**src/rtl/seg_capture.sv**
```systemverilog
`default_nettype none
// ============================================================================
// Module   : seg_capture
// Purpose  : Debounced 7-segment pattern capture with BCD decode into a 4-deep FIFO.
// Revision : 1.0
// ============================================================================
module seg_capture #(
  parameter int STABLE = 4
) (
  input  logic       CP,
  input  logic       MRN,
  input  logic [7:0] Seg,
  input  logic       Ack,
  input  logic       Clr,
  output logic [3:0] Qn,
  output logic       Valid,
  output logic       Blank,
  output logic       Err,
  output logic       Ovf,
  output logic [3:0] ErrCnt
);

  localparam logic [3:0] c_hold_max  = 4'(STABLE);
  localparam logic [3:0] c_hold_fire = 4'(STABLE - 1);
  localparam logic [2:0] c_depth     = 3'd4;

  logic [6:0] r_s1;
  logic [6:0] r_s2;
  logic [6:0] r_s2_prev;
  logic [6:0] r_last_pat;
  logic [3:0] r_hold;
  logic [3:0] r_mem [4];
  logic [1:0] r_wr_ptr;
  logic [1:0] r_rd_ptr;
  logic [2:0] r_count;
  logic       r_blank;
  logic       r_err;
  logic       r_ovf;
  logic [3:0] r_err_cnt;

  logic       w_changed;
  logic       w_accept;
  logic       w_legal;
  logic [3:0] w_digit;
  logic       w_blank_pat;
  logic       w_illegal;
  logic       w_push;
  logic       w_pop;
  logic       w_drop;
  logic       w_write;
  logic       w_unused;

  // The decimal point plays no part in decoding.
  assign w_unused = Seg[7];

  assign w_changed   = (r_s2 != r_s2_prev);
  assign w_accept    = !w_changed && (r_hold == c_hold_fire) && (r_s2 != r_last_pat);
  assign w_blank_pat = (r_s2 == 7'h00);
  assign w_illegal   = w_accept && !w_legal && !w_blank_pat;
  assign w_push      = w_accept && w_legal;
  assign w_pop       = Ack && (r_count != 3'd0);
  assign w_drop      = w_push && (r_count == c_depth) && !w_pop;
  assign w_write     = w_push && !w_drop;

  always_comb begin
    w_legal = 1'b1;
    w_digit = 4'd0;
    case (r_s2)
      7'h3F:        w_digit = 4'd0;
      7'h06:        w_digit = 4'd1;
      7'h5B:        w_digit = 4'd2;
      7'h4F:        w_digit = 4'd3;
      7'h66:        w_digit = 4'd4;
      7'h6D:        w_digit = 4'd5;
      7'h7C, 7'h7D: w_digit = 4'd6;
      7'h07:        w_digit = 4'd7;
      7'h7F:        w_digit = 4'd8;
      7'h67, 7'h6F: w_digit = 4'd9;
      default:      w_legal = 1'b0;
    endcase
  end

  // Synchroniser, hold counter and accepted-pattern history.
  always_ff @(posedge CP or negedge MRN) begin
    if (!MRN) begin
      r_s1       <= 7'h00;
      r_s2       <= 7'h00;
      r_s2_prev  <= 7'h00;
      r_last_pat <= 7'h00;
      r_hold     <= 4'd0;
    end else begin
      r_s1      <= Seg[6:0];
      r_s2      <= r_s1;
      r_s2_prev <= r_s2;
      if (w_changed) begin
        r_hold <= 4'd1;
      end else if (r_hold != c_hold_max) begin
        r_hold <= r_hold + 4'd1;
      end
      if (w_accept) begin
        r_last_pat <= r_s2;
      end
    end
  end

  // Status flags; Clr overrides any set on the same edge.
  always_ff @(posedge CP or negedge MRN) begin
    if (!MRN) begin
      r_blank   <= 1'b1;
      r_err     <= 1'b0;
      r_ovf     <= 1'b0;
      r_err_cnt <= 4'd0;
    end else begin
      if (w_accept) begin
        r_blank <= w_blank_pat;
      end
      if (Clr) begin
        r_err     <= 1'b0;
        r_ovf     <= 1'b0;
        r_err_cnt <= 4'd0;
      end else begin
        if (w_illegal) begin
          r_err <= 1'b1;
          if (r_err_cnt != 4'hF) begin
            r_err_cnt <= r_err_cnt + 4'd1;
          end
        end
        if (w_drop) begin
          r_ovf <= 1'b1;
        end
      end
    end
  end

  // When full, a simultaneous push overwrites the slot being popped.
  always_ff @(posedge CP or negedge MRN) begin
    if (!MRN) begin
      for (int i = 0; i < 4; i++) begin
        r_mem[i] <= 4'd0;
      end
      r_wr_ptr <= 2'd0;
      r_rd_ptr <= 2'd0;
      r_count  <= 3'd0;
    end else begin
      if (w_write) begin
        r_mem[r_wr_ptr] <= w_digit;
        r_wr_ptr        <= r_wr_ptr + 2'd1;
      end
      if (w_pop) begin
        r_rd_ptr <= r_rd_ptr + 2'd1;
      end
      case ({w_write, w_pop})
        2'b10:   r_count <= r_count + 3'd1;
        2'b01:   r_count <= r_count - 3'd1;
        default: r_count <= r_count;
      endcase
    end
  end

  assign Qn     = r_mem[r_rd_ptr];
  assign Valid  = (r_count != 3'd0);
  assign Blank  = r_blank;
  assign Err    = r_err;
  assign Ovf    = r_ovf;
  assign ErrCnt = r_err_cnt;

endmodule
`default_nettype wire

```
**config.mk**
```make
export PLATFORM = asap7
export DESIGN_NAME = seg_capture
export DESIGN_NICKNAME = d
export VERILOG_FILES = /design/src/rtl/seg_capture.sv
export SDC_FILE = /design/constraint.sdc
export NUM_CORES = 1
export LEC_CHECK = 0
export ABC_AREA = 1
export BUFFER_PORTS_ARGS = -buffer_cell BUFx2_ASAP7_75t_R
export CAP_MARGIN = 0
export CORE_MARGIN = 1
export CORE_UTILIZATION = 55
export CORNER = BC
export DETAILED_ROUTE_END_ITERATION = 10
export GPL_TIMING_DRIVEN = 1
export PLACE_DENSITY_LB_ADDON = 0.25
export SYNTH_ARGS = -nofsm -noshare
export SYNTH_HDL_FRONTEND = slang
export SYNTH_SLANG_ARGS = --single-unit
```
**constraint.sdc**
```tcl
# times in ps, capacitances in fF
create_clock -name CP -period 220 [get_ports CP]
set_input_delay 33 -clock CP [delete_from_list [all_inputs] [get_ports CP]]
set_output_delay 33 -clock CP [all_outputs]
set_load 5 [all_outputs]
```
# Yosys cells after proc, flatten, opt, wreduce, memory -nomap -nowiden
# Index checks and enable logic that the tools add are counted.
dict set report op_classes {
  add_sub_neg 6
  multipliers 0
  div 0
  n_lt_le_gt_ge 3
  eq_ne 20
  shift 0
  mux 18
  n_bitwise 2
  n_reduce_logical 26
}
# operator count
set ops {}
lappend ops {{$eq 7x7->1 const B} 9}
lappend ops {{$pmux 4 s9} 1}
lappend ops {{$mux 4} 8}
lappend ops {{$bwmux 16} 1}
lappend ops {{$eq 7x3->1 const B} 2}
lappend ops {{$ne 7x7->1} 2}
lappend ops {{$reduce_or 12->1} 1}
lappend ops {{$logic_and 1x1->1} 10}
lappend ops {{$reduce_bool 2->1} 5}
lappend ops {{$add 4x1->4 const B} 2}
lappend ops {{$bmux 4 s2} 1}
lappend ops {{$demux 4 s2} 1}
lappend ops {{$eq 7x6->1 const B} 1}
lappend ops {{$logic_not 7->1} 1}
lappend ops {{$ge 3x3->1 const B} 2}
lappend ops {{$not 2->3} 2}
lappend ops {{$pmux 3 s2} 1}
lappend ops {{$logic_not 1->1} 5}
lappend ops {{$mux 1} 5}
lappend ops {{$add 2x1->2 const B} 2}
lappend ops {{$eq 4x2->1 const B} 1}
lappend ops {{$ne 4x3->1 const B} 1}
lappend ops {{$ne 4x4->1 const B} 1}
lappend ops {{$reduce_or 2->1} 2}
lappend ops {{8 further kinds} 8}
dict set report word_totals {
  regBits 62
  latch_bits 0
  ram_bits 0
  romBits 0
  inputBits 12
  output_inout_bits 12
  elab_cells 91
  memories 0
}

# Longest topological paths before layout
# Gate-level depths: netlist (run 1).
dict set report logic_depth {
  ltp_word 11
  mapped_depth 13
  depth_no_buf 12
}

# Least setup slack after synthesis (run 1)
# No wires, ideal clock.
dict set report synth_timing {
  path_type {reg2reg}
  startpoint {register r_s2[3]}
  endpoint {register r_mem[11] (netlist bit)}
  arrival_time_ps 217.3
  slack_ps -12.6
  path_stages_with_launch 13
  path_buffers 2
  synth_period_minus_slack_ps 232.6
  cell_sequence {DFFASRHQNx1 NOR2x2 NAND2x2 NAND2x1 NAND2x1 NAND2x1 NOR2x2 INVx2 AND3x1 BUFx6f BUFx12f NAND3x1 OAI21x1}
}
dict set report synth_via {
  elab_chain_len 9
  word_cells_on_any_way 28
  cone_classes {14 x eq/ne; 3 x mux; 11 x reduce/logical}
}
# element line_no
set synth_lines {}
lappend synth_lines {{from (decl)} 28} ;# logic [6:0] r_s2;
lappend synth_lines {{from (signal assigned)} 93} ;# r_s2 <= r_s1;
lappend synth_lines {{parallel branches: the longest is 9 deep, another holds $reduce_or 12->1} -}
lappend synth_lines {{to (signal, indexed assignment)} 146} ;# r_mem[r_wr_ptr] <= w_digit;
lappend synth_lines {{to (decl)} 32} ;# logic [3:0] r_mem [4];
# Parallel ways; which one is timed is not known.
# A chain may end at the register's enable or synchronous reset.

# Final worst setup path (run 1)
dict set report layout_timing {
  startpoint {register r_s2[6]}
  endpoint {register r_mem[9] (netlist bit)}
}
# Same word-level chain as after synthesis.

==> qor.csv, run 1 <==
metric,value,unit
run_status,"finished, violations left",
violations,negative setup slack,
fin_crit_sh,108,%
drive_above_1_share,38.4,%
crit_chain,BUFx6f -> XOR2x1 -> NOR2x1 -> NAND2x1 -> NOR2x2 -> BUFx3 -> AND3x1 -> AND3x2 -> BUFx6f -> NAND3x1 -> OAI21x1,
cp-start-kind,flop,
cap_violations,0,
dieArea,137,sq um
tightest_slew,96.3,ps
stdcell_area,65.4,sq um
ir_drop,6.93,mV
grt_overflow,0,
antenna_left,0,
tritoncts,done,
postPlaceCellArea,60.9,sq um
vias,3214,
nNetsFinal,491,
multi_input_area,25.4,sq um
path_max_fanout,8,
die_h,11.7,um
ys_seq_area_share,45.4,%
rsz0062_at_grt,yes,
cts_made_buffers,9,
grt_max_degree,30,
netlist_area,51.7,sq um
worst_slack,-16.8,ps
routedWlPerCell,1.52,um
grtUsageTotal,8.12,%
relSlewSlack,69.9,%
drt_iter0_markers,52,
power_density,15600,mW/mm^2
firstDrtPassIters,2,
cpMaxStageDelayCell,DFFASRHQNx1,
worstSkewPairLatency,46,ps
m3_usage,17.1,%
antennaDiodeCount,0,
ys_seq_elements,62,
cp_common_cell,BUFx6f,
synth_warnings,1,
fin_util,71.6,%
ys.flop_type,DFFASRHQNx1,
yosysUniqueCellTypes,33,
hp-class,input pin to flop,
cts.clk_slew.worst_paths,26,ps
portBuffers,22,
cp-end-kind,flop,
synth-async-reset-ratio,100,%
root_buffer,BUFx2,
num_rows,35,
area_growth,26.4,%
routed_via_density,5.80,
hold_viol_final,0,
drc,0,
cts.sinks,62,
htree_levels,3,
syn_inst,327,
wirelength,841,um
top_usage_layer,M2,
drv_slew,0,
fmax,4220,MHz
dieWidth,11.7,um
ioPinCount,24,
grtUsagem4,2.06,%
p_leak,0.0376,uW
fin_crit,237,ps
path_delay_family,simple AND/OR/NAND/NOR gates,
setup_viol,25,
final_cells,554,
worstSetupPathType,flop to flop,
core,91.3,sq um
avgSynthCellArea,0.158,sq um
cp_data_arrival_time,268,ps
cp.buffers_inverters,3,
grt_pass1_vias,3081,
nFillCells,424,
dp_hpwl,609,um
gp_congestion,0.546,
clock_skew,4.66,ps
required,252,ps
placed_cells,512,
regArea,23.5,sq um
start_util,56.6,%
critPathMaxStageDelay,46,ps
grt_pass1_wl,1440,um
cts_buffer_depth,2,
m2_usage,18.5,%
[final timing paths]
kind / from / to / slack, ps / depth (start not counted)
max in group asynchronous: MRN / r_hold[0] / 145 / 3
min: Clr / ErrCnt[3] / 4 / 3
max reg2reg: r_s2[6] / r_mem[9] / -17 / 11
min reg2reg: r_s1[0] / r_s2[0] / 29 / 1
min in group asynchronous: MRN / r_s1[4] / 7 / 2
max: r_s2[6] / r_mem[9] / -17 / 11
[synthesized netlist by cell type (2+ instances only)]
library cell / n / area share (%)
AND3x2: 2 / 0.39
XOR2x1: 3 / 1.0
XOR2x2: 15 / 4.7
NAND2x2: 6 / 1.7
INVx2: 6 / 0.68
AND2x2: 10 / 1.7
AOI21x1: 8 / 1.8
NAND2x1: 27 / 4.6
NOR2x1: 30 / 5.1
BUFx2: 2 / 0.28
NAND3x1: 21 / 6.5
OAI21x1: 20 / 4.5
INVx1: 32 / 2.7
NOR2x2: 15 / 4.2
XNOR2x2: 8 / 2.5
AND2x4: 2 / 0.56
DFFASRHQNx1: 62 / 45
BUFx6f: 7 / 2.0
AO21x1: 28 / 4.7
AND3x1: 9 / 1.5
NOR3x1: 2 / 0.62
[registers in the layout, indices dropped and copies added, names as in the netlist, 3 cells and up]
signal	count
r_s1	7
r_count	3
r_s2_prev	7
r_mem	16
ErrCnt	4
r_s2	7
r_hold	4
r_last_pat	7
[stage by stage]
step	hold WS [ps]	setup TNS, ps	setup slack (ps)	power (uW)
6_report	3.82	-316	-16.8	1020
2_1_floorplan	7.21	-128	-9.91	668
5_1_grt	1.16	-494	-23.0	1060
4_1_cts	2.08	-249	-14.0	1020
3_3_place_gp	30.9	-110	-8.73	730
3_5_place_dp	31.1	-153	-11.2	735
[worst register-to-register path, stage by stage (launching register included)]
cell,delay (ps)
DFFASRHQNx1,46
BUFx6f,19
XOR2x1,22
NOR2x1,9
NAND2x1,11
NOR2x2,13
BUFx3,16
AND3x1,20
AND3x2,28
BUFx6f,19
NAND3x1,13
OAI21x1,7
[report_power, final]
| part | internal, uW | total [uW] | switching, uW |
|---|---|---|---|
| registers | 354 | 372 | 18.3 |
| logic | 175 | 373 | 198 |
| clock network | 104 | 278 | 174 |
| total | 632 | 1020 | 390 |
[what timing repair did]
item / in CTS / in global routing
endpoints found under the hold margin: 26 / 0
resized for setup: 11 / 5
pin swaps: 9 / 10
hold buffers: 16 / 0
cloned: 0 / 1
setup endpoints to repair: 35 / 36
setup buffers: 5 / 4
[logic make-up after synthesis]
| group | synth area share (%) |
|---|---|
| AOI/OAI and AO/OA | 11.5 |
| xor gates and xnor gates | 8.15 |
| buffers and inverters | 6.85 |
| DFF | 45.4 |
| other | 0.0846 |
| and+or+nand+nor | 28.0 |
[per-layer routing]
| metal | wire (um) | vias to the layer above |
|---|---|---|
| M1 | - | 1258 |
| M2 | 307 | 1778 |
| M3 | 449 | 157 |
| M4 | 68 | 21 |
| M5 | 16 | 0 |
| M6 | 0 | 0 |
| M7 | 0 | - |
[cell usage in the layout (no fill, tap or decap), drive strengths merged]
cell type	instances
BUF	101
AND2	12
NOR3	2
OAI22	1
OR3	1
NAND3	22
OR2	1
XOR2	18
AND3	11
DFFASRHQN	62
XNOR2	8
OAI21	20
NAND2	33
OA21	1
AOI21	8
TIEHI	62
NOR2	45
AND4	1
INV	47
AO21	28
[layout make-up]
type                       count  share of cell area, %
tie                           62                   4.15
multi-input combinational    212                   38.9
tap                           70                   3.12
clock inverter                 6                  0.803
timing repair buffer          91                   12.6
clock buffer                  10                   1.36
sequential                    62                   35.9
inverter                      41                   3.17
Power figures use the tool's default switching activity.
==> inputs of run 2 (changes only) <==
--- a/config.mk
+++ b/config.mk
@@ -5,7 +5,6 @@
 export SDC_FILE = /design/constraint.sdc
 export NUM_CORES = 1
 export LEC_CHECK = 0
-export ABC_AREA = 1
 export BUFFER_PORTS_ARGS = -buffer_cell BUFx2_ASAP7_75t_R
 export CAP_MARGIN = 0
 export CORE_MARGIN = 1
@@ -14,6 +13,8 @@
 export DETAILED_ROUTE_END_ITERATION = 10
 export GPL_TIMING_DRIVEN = 1
 export PLACE_DENSITY_LB_ADDON = 0.25
+export RECOVER_POWER = 25
+export SLEW_MARGIN = 20
 export SYNTH_ARGS = -nofsm -noshare
 export SYNTH_HDL_FRONTEND = slang
 export SYNTH_SLANG_ARGS = --single-unit
==> qor.csv, run 2 <==
metric,value,unit,change
violations,negative setup slack,,
dp_hpwl,614,um,+0.90%
clock_skew,3.70,ps,-0.952 ps
nFillCells,404,,-4.7%
cts.clk_slew.worst_paths,24,ps,-3 ps
cp_common_cell,OR3x1,,
wirelength,814,um,-3.2%
postPlaceCellArea,56.8,sq um,-6.6%
path_max_fanout,6,,-2
worstSetupPathType,flop to flop,,
cts_made_buffers,9,,unchanged
portBuffers,22,,unchanged
synth_warnings,1,,unchanged
stdcell_area,60.9,sq um,-6.9%
ys_seq_elements,62,,unchanged
yosysUniqueCellTypes,31,,-6.1%
yosys.area.top_type,DFFASRHQNx1,,
ioPinCount,24,,unchanged
ys.flop_type,DFFASRHQNx1,,
num_rows,34,,-2.9%
cpMaxStageDelayCell,DFFASRHQNx1,,
power_density,14300,mW/mm^2,-8.8%
setup_viol,27,,+8.0%
synth-async-reset-ratio,100,%,unchanged
fmax,3900,MHz,-7.6%
largest_reg_flops,16,,unchanged
crit_chain,BUFx3 -> OR3x1 -> OR4x1 -> OA211x2 -> AO31x2 -> BUFx6f -> OR3x1 -> OR3x1 -> OA211x2,,
tightest_slew,105,ps,+8.30 ps
syn_inst,307,,-6.1%
yosys.area.top_type_share,49.8,%,+4.4 points
hold_viol_final,0,,unchanged
run_status,"finished, violations left",,
avgSynthCellArea,0.154,sq um,-2.8%
cts.sinks,62,,unchanged
required,261,ps,+9 ps
dieWidth,11.3,um,-3.7%
fin_tns_setup,-706,ps,-390 ps
fin_crit_sh,116,%,+8.8 points
dieArea,127,sq um,-7.3%
rsz0062_at_grt,yes,,
htree_levels,3,,unchanged
fin_crit,256,ps,+19.4 ps
netlist_area,47.2,sq um,-8.8%
core,84.8,sq um,-7.2%
drive_above_1_share,42.5,%,+4.0 points
relSlewSlack,67.3,%,-2.6 points
die_h,11.3,um,-3.7%
antennaDiodeCount,0,,unchanged
vias,3171,,-1.3%
area_growth,28.9,%,
hp-class,input pin to asynchronous set/reset pin,,
mostFrequentLayoutCells,"62 x DFFASRHQNx1, 62 x TIEHIx1, 57 x BUFx3",,
routed_via_density,5.88,,+1.4%
nNetsFinal,478,,-2.6%
gp_congestion,0.544,,-0.37%
cp-end-kind,flop,,
top_register,r_mem,,
p_leak,0.0347,uW,-7.8%
grt_overflow,0,,unchanged
antenna_left,0,,unchanged
routedWlPerCell,1.51,um,-0.52%
ir_drop,7.95,mV,+15%
cp-start-kind,flop,,
r2r-start,r_s2[5],,
critPathMaxStageDelay,43,ps,-3 ps
fin_util,71.8,%,+0.20 points
cap_violations,0,,unchanged
synthTopCellsByCount,"62 x DFFASRHQNx1, 42 x INVx1, 41 x NAND2x1, 25 x OA21x2, 16 x XNOR2x2",,
firstDrtPassIters,4,,+2
grtUsageTotal,8.58,%,+0.47 points
drt_iter0_markers,46,,-12%
post-place-ws,-34.5,ps,-23.4 ps
netlist_top_cells_area,"DFFASRHQNx1 50%, NAND2x1 7.6%, XNOR2x2 5.4%",,
startpoint,r_s2[5],,
yosysMostFrequentCell,DFFASRHQNx1,,
grt_max_degree,28,,-6.7%
tritoncts,done,,
start_util,55.7,%,-0.96 points
root_buffer,BUFx2,,
cp_data_arrival_time,297,ps,+29 ps
worst_slack,-36.2,ps,-19.4 ps
grt_pass1_vias,3117,,+1.2%
drc,0,,unchanged
hold-worst-slack,6.48,ps,+2.66 ps
grt_pass1_wl,1380,um,-4.0%
worstSkewPairLatency,46,ps,about the same
cts_buffer_depth,2,,unchanged
drv_slew,0,,unchanged
ys_seq_area_share,49.8,%,+4.4 points
## run 2: final cells by class
cell class                 instances  area (sq um)  share of cell area (%)
timing repair buffer             102          8.92                    14.7
multi-input combinational        185          20.5                    33.6
clock inverter                     5         0.408                   0.671
clock buffer                      11         0.904                    1.49
sequential                        62          23.5                    38.6
tie                               62          2.71                    4.46
inverter                          44          1.97                    3.23
tap                               68          1.98                    3.26
## run 2: critical path: cells and delay by family (launching register included)
kind	cells	cell delay [ps]
buf+inv	2	36
simple gates	4	98
compound gates	3	74
flops	1	43
## run 2: cells by family (layout without fill, tap and decap cells)
kind of cell / count (synthesis) / count (layout) / synth area share [%]
buffers and inverters: 60 / 162 / 8.00
xor gates and xnor gates: 26 / 26 / 8.87
DFF: 62 / 62 / 49.8
other: 1 / 62 / 0.0927
and+or+nand+nor: 104 / 105 / 20.7
AOI/OAI and AO/OA: 54 / 54 / 12.5
## run 2: power by group
group / switching (uW) / internal (uW)
clock: 162 / 94.4
sequential: 17.6 / 308
combinational: 147 / 139
total: 326 / 541
## run 2: per-stage QoR
step	instances	power (uW)
floorplan	368	538
detailed placement	497	599
global route	539	896
CTS	540	863
finish	539	868
global placement	497	595
## run 2: path summary, 6_finish.rpt
check / endpoint / slack [ps] / cells past startpoint
worst min register to register: r_s2[3] / 29 / 1
min in group CP: Err / 7 / 3
max in group asynchronous: r_last_pat[2] / 153 / 3
worst max-delay path: r_count[2] / -36 / 9
worst min-delay path: r_count[0] / 6 / 2
worst max register to register: r_count[2] / -36 / 9
## run 2: routing by layer
layer	global-route usage, %	part of all wire (%)	wire [um]	vias to the layer above
M1	-	-	-	1257
M2	17.7	34	277	1745
M3	19.3	56	456	143
M4	2.10	7.1	58	26
M5	2.65	2.7	22	0
M6	0	0	0	0
M7	0	0	0	-
## run 2: what timing repair did
| action | 4_1_cts | 5_1_grt |
|---|---|---|
| gates cloned | 1 | 0 |
| setup buffers | 10 | 0 |
| setup endpoints to repair | 30 | 33 |
| hold buffers | 16 | 0 |
| endpoints found under the hold margin | 12 | 0 |
| pin swaps | 23 | 8 |
| resized for setup | 7 | 11 |
==> inputs of run 3 (changes only) <==
--- a/config.mk
+++ b/config.mk
@@ -8,11 +8,11 @@
 export BUFFER_PORTS_ARGS = -buffer_cell BUFx2_ASAP7_75t_R
 export CAP_MARGIN = 0
 export CORE_MARGIN = 1
-export CORE_UTILIZATION = 55
+export CORE_UTILIZATION = 50
 export CORNER = BC
 export DETAILED_ROUTE_END_ITERATION = 10
 export GPL_TIMING_DRIVEN = 1
-export PLACE_DENSITY_LB_ADDON = 0.25
+export PLACE_DENSITY = 0.71
 export RECOVER_POWER = 25
 export SLEW_MARGIN = 20
 export SYNTH_ARGS = -nofsm -noshare
==> qor.csv, run 3 (synthesized netlist as in run 2, its figures left out) <==
metric,value,unit,change
largest_reg_flops,16,,unchanged
worstSkewPairLatency,45,ps,about the same
tightest_slew,119,ps,+14.8 ps
rsz0062_at_grt,yes,,
path_max_fanout,6,,unchanged
run_status,"finished, violations left",,
hp-class,input pin to flop,,
grtUsagem4,2.06,%,-0.041 points
grt_pass1_wl,1350,um,-2.5%
routed_via_density,5.88,,about the same
violations,negative setup slack,,
timing.reg2reg.setup_slack,-40,ps,-4 ps
grt_pass1_vias,3003,,-3.7%
die_h,11.7,um,+4.0%
num_rows,35,,+2.9%
antenna_left,0,,unchanged
m3_usage,16.2,%,-3.1 points
cp_data_arrival_time,300,ps,+3 ps
hold_viol_final,0,,unchanged
routedWlPerCell,1.51,um,+0.19%
fin_crit,260,ps,+3.68 ps
grtUsageTotal,7.58,%,-1.0 points
core,91.3,sq um,+7.8%
power_frac_clock,33.9,%,+4.4 points
dieArea,137,sq um,+8.2%
portBuffers,22,,unchanged
mostFrequentLayoutCells,"62 x DFFASRHQNx1, 62 x TIEHIx1, 54 x BUFx3",,
worstSetupPathType,flop to flop,,
antennaDiodeCount,0,,unchanged
start_util,51.7,%,-4.0 points
tritoncts,done,,
root_buffer,BUFx2,,
clock_skew,3.66,ps,-0.0401 ps
cp-end-kind,flop,,
top_usage_layer,M3,,
fin_crit_sh,118,%,+1.7 points
p_switching,314,uW,-3.7%
nNetsFinal,476,,-0.42%
htree_levels,3,,unchanged
m2_usage,16.1,%,-1.5 points
cts.clk_slew.worst_paths,24,ps,about the same
grt_max_degree,33,,+18%
p_leak,0.0351,uW,+1.2%
drv_slew,0,,unchanged
required,260,ps,about the same
wirelength,814,um,unchanged
firstDrtPassIters,4,,unchanged
cap_violations,0,,unchanged
drt_iter0_markers,67,,+46%
fin_util,67.0,%,-4.8 points
ioPinCount,24,,unchanged
grt_overflow,0,,unchanged
hold-worst-slack,6.86,ps,+0.386 ps
internal_power,604,uW,+12%
comb_power_share,30.6,%,-2.4 points
area_growth,29.6,%,
drive_above_1_share,42.5,%,+0.059 points
cp-start-kind,flop,,
worst_slack,-39.9,ps,-3.68 ps
switching_share,34.2,%,-3.4 points
dp_hpwl,610,um,-0.70%
power_density,15000,mW/mm^2,+5.3%
setup_viol,29,,+7.4%
cts_buffer_depth,2,,unchanged
vias,3165,,-0.19%
top_register,r_mem,,
fmax,3850,MHz,-1.4%
drc,0,,unchanged
ir_drop,9.53,mV,+20%
relSlewSlack,62.7,%,-4.6 points
cts.sinks,62,,unchanged
gp_congestion,0.552,,+1.5%
dieWidth,11.7,um,+4.0%
cts_made_buffers,9,,unchanged
seq_power_share,35.5,%,-2.0 points
-- run 3: cell types whose count changed in the layout (fill, tap and decap cells not counted), sizes merged --
cell / previous run / this run
BUF: 113 / 114
OR4: 9 / 8
INV: 49 / 46
-- run 3: layer usage --
| layer | up-vias | share of wire (%) | routed length (um) |
|---|---|---|---|
| M7 | - | 0 | 0 |
| M6 | 0 | 0 | 0 |
| M5 | 0 | 2.5 | 20 |
| M4 | 24 | 6.6 | 54 |
| M3 | 123 | 54 | 443 |
| M2 | 1769 | 36 | 296 |
| M1 | 1249 | - | - |
-- run 3: power by group through the flow --
stage | Sequential [uW] | Combinational, uW | Clock (uW)
2_1_floorplan | 332 | 206 | 0
3_3_place_gp | 337 | 256 | 0
4_1_cts | 325 | 276 | 313
3_5_place_dp | 338 | 259 | 0
6_report | 326 | 281 | 311
5_1_grt | 328 | 294 | 326
-- run 3: final timing paths --
kind | end | start | cells after the start
max in group asynchronous | r_s2_prev[3] | MRN | 3
max | r_count[2] | r_s2[2] | 8
min reg2reg | r_s2[4] | r_s1[4] | 1
max reg2reg | r_count[2] | r_s2[2] | 8
min | ErrCnt[3] | Clr | 3
min in group asynchronous | Err | MRN | 2
-- run 3: worst max-delay path: stages (launching register included) --
cell,delay (ps)
DFFASRHQNx1,59
XOR2x2,30
OR5x1,35
AO211x2,20
AO31x2,21
BUFx6f,16
OR3x1,25
OR3x1,22
OA211x2,26
-- run 3: area by class of cell --
cell class | instances | area [sq um]
flip-flops and latches | 62 | 23.5
inverters | 44 | 1.97
fillers | 481 | 30.2
clock inverters | 2 | 0.146
clock buffers | 13 | 1.47
repair buffers | 101 | 8.81
multi-input cells | 184 | 20.5
well taps | 70 | 2.04
tie cells | 62 | 2.71
-- run 3: through the flow --
step | TNS [ps] | instance area, sq um | power [uW] | worst slack (ps) | cells
after floorplan | -600 | 50.0 | 538 | -30.1 | 368
after global placement | -628 | 56.8 | 593 | -33.3 | 499
after detailed placement | -691 | 56.8 | 596 | -37.1 | 499
after CTS | -776 | 60.4 | 914 | -38.5 | 535
after global routing | -817 | 61.2 | 947 | -41.4 | 538
final | -730 | 61.2 | 919 | -39.9 | 538
-- run 3: repair_timing --
| action | CTS | global route |
|---|---|---|
| setup endpoints to repair | 30 | 33 |
| setup buffers | 6 | 5 |
| hold buffers | 15 | 1 |
| pin swaps | 18 | 19 |
| hold endpoints to repair | 10 | 3 |
| gates resized for setup | 8 | 12 |
